[src/rtl/mmio_bridge.sv]
`default_nettype none
// ============================================================================
// Module   : mmio_bridge
// Purpose  : Data-memory bridge between a processor memory stage, a
//            synchronous data RAM and a small MMIO block (LEDs, switches,
//            32-bit compare timer, bus-error status).
// Ports    : clock/reset    - master clock, async active-high reset
//            address_dmem   - processor word address
//            data, wren     - store data / store strobe
//            q_dmem         - load data, one clock after the address
//            ram_addr/ram_wdata/ram_wren/ram_q - data RAM port
//            switches, leds - board I/O
//            timer_irq      - timer interrupt level
// Revision : 1.0 - initial release
// ============================================================================
module mmio_bridge (
    input  logic        clock,
    input  logic        reset,
    input  logic [31:0] address_dmem,
    input  logic [31:0] data,
    input  logic        wren,
    output logic [31:0] q_dmem,
    output logic [11:0] ram_addr,
    output logic [31:0] ram_wdata,
    output logic        ram_wren,
    input  logic [31:0] ram_q,
    input  logic [15:0] switches,
    output logic [15:0] leds,
    output logic        timer_irq
);

    localparam logic [1:0] c_sel_ram  = 2'd0;
    localparam logic [1:0] c_sel_mmio = 2'd1;
    localparam logic [1:0] c_sel_none = 2'd2;

    localparam logic [3:0] c_off_led    = 4'd0;
    localparam logic [3:0] c_off_sw     = 4'd1;
    localparam logic [3:0] c_off_tcount = 4'd2;
    localparam logic [3:0] c_off_tcmp   = 4'd3;
    localparam logic [3:0] c_off_tctrl  = 4'd4;
    localparam logic [3:0] c_off_status = 4'd5;

    // Registered state
    logic [1:0]  r_sel;
    logic [31:0] r_mmio_rdata;
    logic [15:0] r_leds;
    logic [15:0] r_sw_meta;
    logic [15:0] r_sw_sync;
    logic [31:0] r_tcount;
    logic [31:0] r_tcmp;
    logic        r_ten;
    logic        r_tar;
    logic        r_tflag;
    logic        r_tie;
    logic        r_bus_err;

    // Address decode
    logic        w_ram_hit;
    logic        w_mmio_hit;
    logic        w_unmapped;
    logic [3:0]  w_off;
    logic        w_wr_led;
    logic        w_wr_tcmp;
    logic        w_wr_tctrl;
    logic        w_match;
    logic [31:0] w_mmio_rdata;

    assign w_ram_hit  = (address_dmem[31:12] == 20'd0);
    assign w_mmio_hit = (address_dmem[31:4] == 28'hFFF_FFFF);
    assign w_unmapped = !w_ram_hit && !w_mmio_hit;
    assign w_off      = address_dmem[3:0];

    assign w_wr_led   = wren && w_mmio_hit && (w_off == c_off_led);
    assign w_wr_tcmp  = wren && w_mmio_hit && (w_off == c_off_tcmp);
    assign w_wr_tctrl = wren && w_mmio_hit && (w_off == c_off_tctrl);

    // RAM port is a pure pass-through; only the write strobe is gated.
    assign ram_addr  = address_dmem[11:0];
    assign ram_wdata = data;
    assign ram_wren  = wren && w_ram_hit;

    // Match uses the current (pre-write) compare value.
    assign w_match = r_ten && (r_tcount == r_tcmp);

    // MMIO read mux on current register values, so a same-edge write is
    // not visible in the returned data.
    always_comb begin
        w_mmio_rdata = 32'd0;
        case (w_off)
            c_off_led:    w_mmio_rdata = {16'd0, r_leds};
            c_off_sw:     w_mmio_rdata = {16'd0, r_sw_sync};
            c_off_tcount: w_mmio_rdata = r_tcount;
            c_off_tcmp:   w_mmio_rdata = r_tcmp;
            c_off_tctrl:  w_mmio_rdata = {28'd0, r_tie, r_tflag, r_tar, r_ten};
            c_off_status: w_mmio_rdata = {31'd0, r_bus_err};
            default:      w_mmio_rdata = 32'd0;
        endcase
    end

    always_ff @(posedge clock or posedge reset) begin
        if (reset) begin
            r_sel        <= c_sel_ram;
            r_mmio_rdata <= 32'd0;
            r_leds       <= 16'd0;
            r_sw_meta    <= 16'd0;
            r_sw_sync    <= 16'd0;
            r_tcount     <= 32'd0;
            r_tcmp       <= 32'hFFFF_FFFF;
            r_ten        <= 1'b0;
            r_tar        <= 1'b0;
            r_tflag      <= 1'b0;
            r_tie        <= 1'b0;
            r_bus_err    <= 1'b0;
        end else begin
            r_sw_meta <= switches;
            r_sw_sync <= r_sw_meta;

            if (w_ram_hit)
                r_sel <= c_sel_ram;
            else if (w_mmio_hit)
                r_sel <= c_sel_mmio;
            else
                r_sel <= c_sel_none;

            r_mmio_rdata <= w_mmio_rdata;

            if (w_unmapped)
                r_bus_err <= 1'b1;

            if (w_wr_led)
                r_leds <= data[15:0];

            if (w_wr_tcmp)
                r_tcmp <= data;

            // Counter: on a match either reload to zero or freeze.
            if (r_ten) begin
                if (w_match) begin
                    if (r_tar)
                        r_tcount <= 32'd0;
                end else begin
                    r_tcount <= r_tcount + 32'd1;
                end
            end

            // A software write to TCTRL overrides the one-shot auto-disable.
            if (w_wr_tctrl)
                r_ten <= data[0];
            else if (w_match && !r_tar)
                r_ten <= 1'b0;

            if (w_wr_tctrl) begin
                r_tar <= data[1];
                r_tie <= data[3];
            end

            // Set beats write-one-to-clear on the same edge.
            if (w_match)
                r_tflag <= 1'b1;
            else if (w_wr_tctrl && data[2])
                r_tflag <= 1'b0;
        end
    end

    assign leds      = r_leds;
    assign timer_irq = r_tflag && r_tie;

    always_comb begin
        q_dmem = 32'd0;
        case (r_sel)
            c_sel_ram:  q_dmem = ram_q;
            c_sel_mmio: q_dmem = r_mmio_rdata;
            default:    q_dmem = 32'd0;
        endcase
    end

endmodule
`default_nettype wire

[config.mk]
export PLATFORM = asap7
export DESIGN_NAME = mmio_bridge
export DESIGN_NICKNAME = d
export VERILOG_FILES = /design/src/rtl/mmio_bridge.sv
export SDC_FILE = /design/constraint.sdc
export NUM_CORES = 1
export LEC_CHECK = 0
export ABC_AREA = 0
export BUFFER_PORTS_ARGS = -buffer_cell BUFx2_ASAP7_75t_R
export CAP_MARGIN = 20
export CORE_ASPECT_RATIO = 1.25
export CORE_MARGIN = 3
export CORE_UTILIZATION = 50
export CORNER = WC
export CTS_CLUSTER_SIZE = 28
export DETAILED_ROUTE_END_ITERATION = 6
export HOLD_SLACK_MARGIN = 2.0
export PLACE_DENSITY = 0.78
export SKIP_LAST_GASP = 1
export SYNTH_ARGS = -nofsm -noshare
export SYNTH_HDL_FRONTEND = slang
export SYNTH_SLANG_ARGS = --single-unit
[constraint.sdc]
# times in ps, capacitances in fF
create_clock -name clock -period 1045 [get_ports clock]
set_input_delay 104.5 -clock clock [delete_from_list [all_inputs] [get_ports clock]]
set_output_delay 104.5 -clock clock [all_outputs]
set_load 1 [all_outputs]
# ---- Yosys cells after proc, flatten, opt, wreduce, memory -nomap -nowiden
# Index checks and enable logic that the tools add are counted.
dict set report totals {
  ff_bits 151
  word_cells 51
}
dict set report op_classes {
  n_addsub 1
  n_eq_ne 9
  muxes 10
  n_reduce_logical 19
}
# cell count
set op_table {}
lappend op_table {{$pmux 32 s6} 1}
lappend op_table {{$mux 32} 2}
lappend op_table {{$pmux 32 s2} 1}
lappend op_table {{$add 32x1->32 const B} 1}
lappend op_table {{$eq 32x32->1} 1}
lappend op_table {{$eq 28x28->1 const B} 1}
lappend op_table {{$logic_not 20->1} 1}
lappend op_table {{$logic_and 1x1->1} 10}
lappend op_table {{$eq 4x2->1 const B} 2}
lappend op_table {{$eq 4x3->1 const B} 2}
lappend op_table {{$eq 4x1->1 const B} 1}
lappend op_table {{$logic_not 4->1} 1}
lappend op_table {{$mux 1} 4}
lappend op_table {{$mux 2} 2}
lappend op_table {{$reduce_bool 2->1} 2}
lappend op_table {{$logic_not 1->1} 3}
lappend op_table {{$eq 2x1->1 const B} 1}
lappend op_table {{$logic_not 2->1} 1}
lappend op_table {{$ne 2x2->1 const B} 1}
lappend op_table {{$reduce_and 2->1} 1}

# ---- Depth between registers and ports, before layout
# Gate-level depths: netlist of run 1.
dict set report logic_depth {
  depth_word 6
  depth_mapped 9
}

# ---- Least setup slack after synthesis of run 1
# No wires, ideal clock.
dict set report synth_timing {
  path_kind {reg-to-reg}
  from {reg r_tcount[0]}
  to {reg r_tcount[28]}
  arrival_ps 591.9
  required_ps 1010.5
  path_slack_ps 418.6
  stages_incl_launch_ff 9
  path_cell_list {DFFASRHQNx1 -> OR4x1 -> OR4x1 -> OR5x1 -> OR3x1 -> BUFx3 -> OR4x1 -> AOI211x1 -> AO21x1}
}
dict set report synth_via {
  elab_chain_cells 4
}
# element line
set synth_lines {}
lappend synth_lines {{start: declaration} 49} ;# logic [31:0] r_tcount;
lappend synth_lines {{start signal: assignment} 142} ;# r_tcount <= r_tcount + 32'd1;
lappend synth_lines {{branches (longest 4 deep; another with $add 32x1->32)} n/a}
# Several ways; the timed one is not identified.
# A chain may end at the register's enable or synchronous reset.

# ---- Worst setup path after layout of run 1
dict set report layout_timing {
  from {in address_dmem[0]}
  to {reg r_tcmp[31]}
}
dict set report layout_via {
  elab_chain_cells 2
}
# element line
set layout_lines {}
lappend layout_lines {{start: declaration} 19} ;# input logic [31:0] address_dmem,
lappend layout_lines {{$eq 4x2->1} 74} ;# assign w_wr_tcmp = wren && w_mmio_hit && (w_off == c_off_tcmp);
lappend layout_lines {{$logic_and 1x1->1} 74}
lappend layout_lines {{end signal: assignment} 134} ;# r_tcmp <= data;
lappend layout_lines {{end: declaration} 50} ;# logic [31:0] r_tcmp;
# No other way between the ends.

==> results.json, run 1 <==
{
  "status": "complete, no violations",
  "h-tree-depth": 4,
  "clock_sinks": 151,
  "fin_cells": 1274,
  "hold_class": "primary input to asynchronous set/reset pin",
  "design_area_um2": 146,
  "holdWs_ps": 9.62,
  "postCtsSetupRepairBufs": 0,
  "dp_hpwl_um": 2560,
  "place_inst": 1210,
  "crit_type": "primary input to flip-flop",
  "ys.flop_type": "DFFASRHQNx1",
  "crit_required_ps": 1131,
  "num_vias": 9354,
  "synthArstFlopShare_pct": 100,
  "cts_buffers": 17,
  "relSlewSlack_pct": 12.5,
  "viasPerCell": 7.34,
  "synth_top_area_share_pct": 47.5,
  "synthDistinctLibCells": 31,
  "root_buffer": "BUFx4",
  "cpMostUsedCell": "INVx1",
  "synth_warnings": 1,
  "grt_pass1_vias": 8343,
  "hold_viol_final": 0,
  "synthTopCellsByArea": "DFFASRHQNx1, BUFx2, AO21x1",
  "drt-pass1-iter-count": 4,
  "nets": 1250,
  "worst_pin_slew_ps": 280,
  "die_w_um": 19.9,
  "tns_ps": 0,
  "area.sequential_um2": 57.2,
  "fill_cells": 1219,
  "utilization_pct": 62.1,
  "ant_nets": 0,
  "ir_worst_vdd_mv": 1.06,
  "cts_tree": "done",
  "die_area_um2": 465,
  "period_share_pct": 69.0,
  "crit_arrival_ps": 807,
  "grt.total_usage_pct": 8.26,
  "drv_slew": 0,
  "drive_gt1_share_pct": 38.6,
  "cts.clk_slew.worst_paths_ps": 26,
  "row_count": 63,
  "crit_path_max_incr_delay_ps": 172,
  "p_leak_nw": 1600,
  "setup_ws_ps": 324,
  "routedWlPerCell_um": 2.57,
  "drt-initial-drc-count": 264,
  "seq_area_frac_synth_pct": 47.5,
  "worstPathMaxFanout": 27,
  "finClkSkew_ps": 9.48,
  "multiInputGateArea_um2": 49.3,
  "endpoint_kind": "flip-flop",
  "pre_cts_slack_ps": 221,
  "worstPathCellList": "BUFx2, INVx1, OR4x1, INVx1, NAND2x1, BUFx3, OA21x2",
  "io_pins": 209,
  "overflow": 0,
  "area_growth_pct": 21.2,
  "grt_max_degree": 70,
  "cts_resized": 0,
  "yosysTopAreaCell": "DFFASRHQNx1",
  "cap_violations": 0,
  "port_buffers": 208,
  "layout_min_cycle_time_ps": 721,
  "total_power_mw": 0.235,
  "initial_utilization_pct": 51.3,
  "core_area_um2": 235,
  "synth_cells": 841,
  "critPathSlowestCell": "INVx1",
  "clk_latency_ps": 128,
  "diodes": 0,
  "grt_pass1_wl_um": 4770,
  "setup_viol": 0,
  "post_dp_cell_area_um2": 138,
  "avgSynthCellArea_um2": 0.143,
  "rsz0062_at_grt": "false",
  "ys_seq_elements": 151,
  "drt-total-wl_um": 3280,
  "fmaxAchievable_mhz": 1390,
  "crit_path_start_kind": "primary input",
  "syn_area_um2": 121,
  "drc": 0,
  "die_y_um": 23.4,
  "power.density_nw_per_um2": 1610,
  "clockBufferDepth": 2,
  "gp_congestion": 0.583
}
==> power breakdown <==
group / switching (mW) / internal, mW
sequential: 0.000734 / 0.0861
clock: 0.0585 / 0.0678
combinational: 0.0120 / 0.00839
==> synth_stat cells, types with 8 or more instances <==
library cell	n
OA21x2	71
OA222x2	13
OR4x1	32
INVx1	109
AO21x1	86
NAND2x1	50
OA211x2	43
BUFx2	125
OAI22x1	16
AOI211x1	13
OAI21x1	17
XOR2x2	9
AO22x1	30
DFFASRHQNx1	151
OR2x2	8
OR3x1	19
==> registers in the layout, indices dropped and copies added (netlist names) <==
register / cells
leds: 16
r_bus_err: 1
r_tcount: 32
r_tie: 1
r_sw_sync: 16
r_sel: 2
r_mmio_rdata: 32
r_tcmp: 32
r_tflag: 1
r_ten: 1
r_sw_meta: 16
r_tar: 1
==> final timing paths <==
kind,start,end,slack (ps),depth (start not counted)
setup / recovery,address_dmem[0],r_tcmp[31],324,7
hold / removal,reset,r_mmio_rdata[10],10,2
setup reg to reg,r_tcount[0],r_tcount[22],343,7
hold reg to reg,r_sw_meta[12],r_sw_sync[12],60,1
max in group asynchronous,reset,r_tcmp[18],746,3
min in group clock,data[22],r_tcmp[22],11,2
==> layout make-up <==
cell class / instances / share of cell area [%]
timing repair buffer: 251 / 12.6
clock buffer: 20 / 2.70
sequential: 151 / 39.2
inverter: 109 / 3.33
tap: 126 / 2.51
multi-input combinational: 454 / 33.7
tie: 151 / 4.52
clock inverter: 12 / 1.46
==> placed cells by master, fill, tap and decap left out, drive strengths merged, types with 8 or more instances in the layout <==
cell type  count
OA211         43
AOI211        13
OR4           32
OR2            8
OR3           19
TIEHI        151
OA222         13
OAI22         16
NAND2         50
OA21          71
AO21          86
OAI21         17
INV          117
XOR2           9
BUF          271
DFFASRHQN    151
AO22          30
==> kinds of logic (layout without fill, tap and decap cells) <==
kind of cell	count (synthesis)	count (layout)	share of synthesized area, %
XOR/XNOR	10	10	1.33
AND/OR/NAND/NOR	143	143	11.1
buffers and inverters	235	392	11.6
flip-flops	151	151	47.5
other	1	151	0.0363
AO/OA/AOI/OAI	301	301	28.5
==> routing by layer <==
metal  vias to the layer above  track usage (%)  routed length [um]
M1                        3326                -                   -
M2                        5098             16.7                1020
M3                         825             15.8                1500
M4                         105             5.23                 599
M5                           0             2.92                 160
M6                           0                0                   0
M7                           -                0                   0
==> worst max-delay path: cells and delay by family <==
family	cells	cell delay, ps
buffers and inverters	4	334
AND/OR/NAND/NOR	2	285
AO/OA/AOI/OAI	1	56
==> timing repair <==
action,in CTS,in global routing
setup endpoints to repair,0,0
hold buffers,24,8
endpoints found under the hold margin,16,8
No activity file was read; power rests on OpenSTA's default activity.
==> inputs of run 2 (changes only) <==
Clock period 1045 ps to 580 ps, I/O delays scaled along.
==> results.json, run 2 (same netlist as run 1, synthesis figures left out) <==
{
  "status": "complete, no violations",
  "finClkSkew_ps": 9.42,
  "setup_viol": 0,
  "crit_path_start_kind": "flip-flop",
  "final_common_cell": "BUFx2",
  "grt_max_degree": 56,
  "crit_type": "flip-flop to flip-flop",
  "drt-initial-drc-count": 339,
  "ant_nets": 0,
  "power.density_nw_per_um2": 2710,
  "die_w_um": 19.9,
  "crit_arrival_ps": 694,
  "layout_common_cells": "BUFx2, DFFASRHQNx1, TIEHIx1",
  "overflow": 0,
  "core_area_um2": 235,
  "fmaxAchievable_mhz": 1750,
  "worst_pin_slew_ps": 201,
  "reg2reg_setup_slack_ps": 9,
  "grt_pass1_wl_um": 5040,
  "r2r-start": "r_tcount[4]",
  "wl_m4_um": 625,
  "ir_worst_vdd_mv": 1.68,
  "drt-pass1-iter-count": 4,
  "io_pins": 209,
  "hold_viol_final": 0,
  "rr_endpoint": "r_ten",
  "drc": 0,
  "h-tree-depth": 4,
  "cts_tree": "done",
  "diodes": 0,
  "root_buffer": "BUFx4",
  "wl_m2_um": 1020,
  "crit_end": "r_ten",
  "period_share_pct": 98.5,
  "die_y_um": 23.4,
  "clockBufferDepth": 2,
  "relSlewSlack_pct": 37.2,
  "rsz0062_at_grt": "false",
  "row_count": 63,
  "post_dp_cell_area_um2": 141,
  "hold_class": "primary input to flip-flop",
  "wl_m3_um": 1560,
  "drive_gt1_share_pct": 44.7,
  "design_area_um2": 155,
  "total_power_mw": 0.418,
  "drv_slew": 0,
  "fill_cells": 1212,
  "area_growth_pct": 28.2,
  "utilization_pct": 65.7,
  "cts_buffers": 17,
  "grt_pass1_vias": 8966,
  "drt-total-wl_um": 3360,
  "clock_sinks": 151,
  "port_buffers": 208,
  "die_area_um2": 465,
  "p_leak_nw": 1760,
  "dp_hpwl_um": 2630,
  "grt.total_usage_pct": 8.63,
  "num_vias": 9869,
  "crit_required_ps": 703,
  "cts.clk_slew.worst_paths_ps": 26,
  "nets": 1376,
  "clk_latency_ps": 127,
  "startpoint": "r_tcount[4]",
  "routedWlPerCell_um": 2.40,
  "viasPerCell": 7.05,
  "worstPathMaxFanout": 27,
  "top_regs": "r_mmio_rdata (32), r_tcmp (32), r_tcount (32)",
  "reg2reg_depth": 9,
  "endpoint_kind": "flip-flop",
  "cap_violations": 0,
  "initial_utilization_pct": 51.3,
  "gp_congestion": 0.613,
  "layout_min_cycle_time_ps": 571
}
## run 2: cell types whose count changed in the layout (fill, tap and decap cells not counted), moves of 2 or more
| cell | previous run | this run |
|---|---|---|
| BUFx10 | 18 | 16 |
| INVx4 | 2 | 7 |
| INVx5 | 4 | 1 |
| BUFx6f | 0 | 4 |
| INVx6 | 3 | 5 |
| BUFx3 | 1 | 4 |
| BUFx2 | 249 | 368 |
| CKINVDCx5p33 | 3 | 0 |
## run 2: where the power goes
part | switching, mW | total (mW) | leakage (nW) | internal, mW
logic | 0.0236 | 0.0459 | 1350 | 0.0210
clock network | 0.101 | 0.216 | 96.9 | 0.115
registers | 0.00130 | 0.157 | 313 | 0.155
total | 0.125 | 0.418 | 1760 | 0.291
## run 2: worst max-delay path: stages (launching register included)
cell	delay, ps
DFFASRHQNx1	122
INVx1	48
AO22x1	51
OR4x1	54
OR4x1	67
OR2x2	44
BUFx5	58
OA211x2	57
AO21x1	35
BUFx2	28
## run 2: per-layer routing
metal / vias up / global-route usage (%) / share of wire (%)
M1: 3578 / - / -
M5: 4 / 2.53 / 4.4
M7: - / 0 / 0
M2: 5319 / 17.2 / 30
M6: 0 / 0 / 0.060
M4: 120 / 5.75 / 19
M3: 848 / 16.9 / 47
## run 2: through the flow
step | setup slack [ps] | hold WS, ps | TNS, ps | cells
5_1_grt | 1.36 | 2.17 | 0 | 1400
2_1_floorplan | -46.1 | 39.1 | -386 | 991
3_5_place_dp | 13.1 | 65.0 | 0 | 1251
6_report | 8.94 | 7.86 | 0 | 1400
3_3_place_gp | 19.9 | 64.8 | 0 | 1251
4_1_cts | 6.81 | 7.21 | 0 | 1399
## run 2: final cells by class
cell class / count / area, um^2 / share of cell area (%)
clock buffers: 20 / 3.79 / 2.45
multi-input cells: 454 / 49.3 / 31.9
inverters: 109 / 4.88 / 3.16
well taps: 126 / 3.67 / 2.38
flip-flops and latches: 151 / 57.2 / 37.0
repair buffers: 377 / 27.9 / 18.1
tie cells: 151 / 6.60 / 4.27
clock inverters: 12 / 1.17 / 0.754
## run 2: how the worst min path moves through the flow
stage                            start       endpoint  cells past startpoint
final                      switches[3]   r_sw_meta[3]                      4
after global routing       switches[3]   r_sw_meta[3]                      4
after CTS                  switches[1]   r_sw_meta[1]                      4
after detailed placement   switches[7]   r_sw_meta[7]                      1
after global placement    switches[12]  r_sw_meta[12]                      1
after floorplan            switches[0]   r_sw_meta[0]                      0
## run 2: what timing repair did
item                                   4_1_cts  5_1_grt
setup buffers                                0        0
gates resized for setup                      0        2
endpoints found under the hold margin      120        1
hold buffers                               116        1
setup endpoints to repair                    0       17
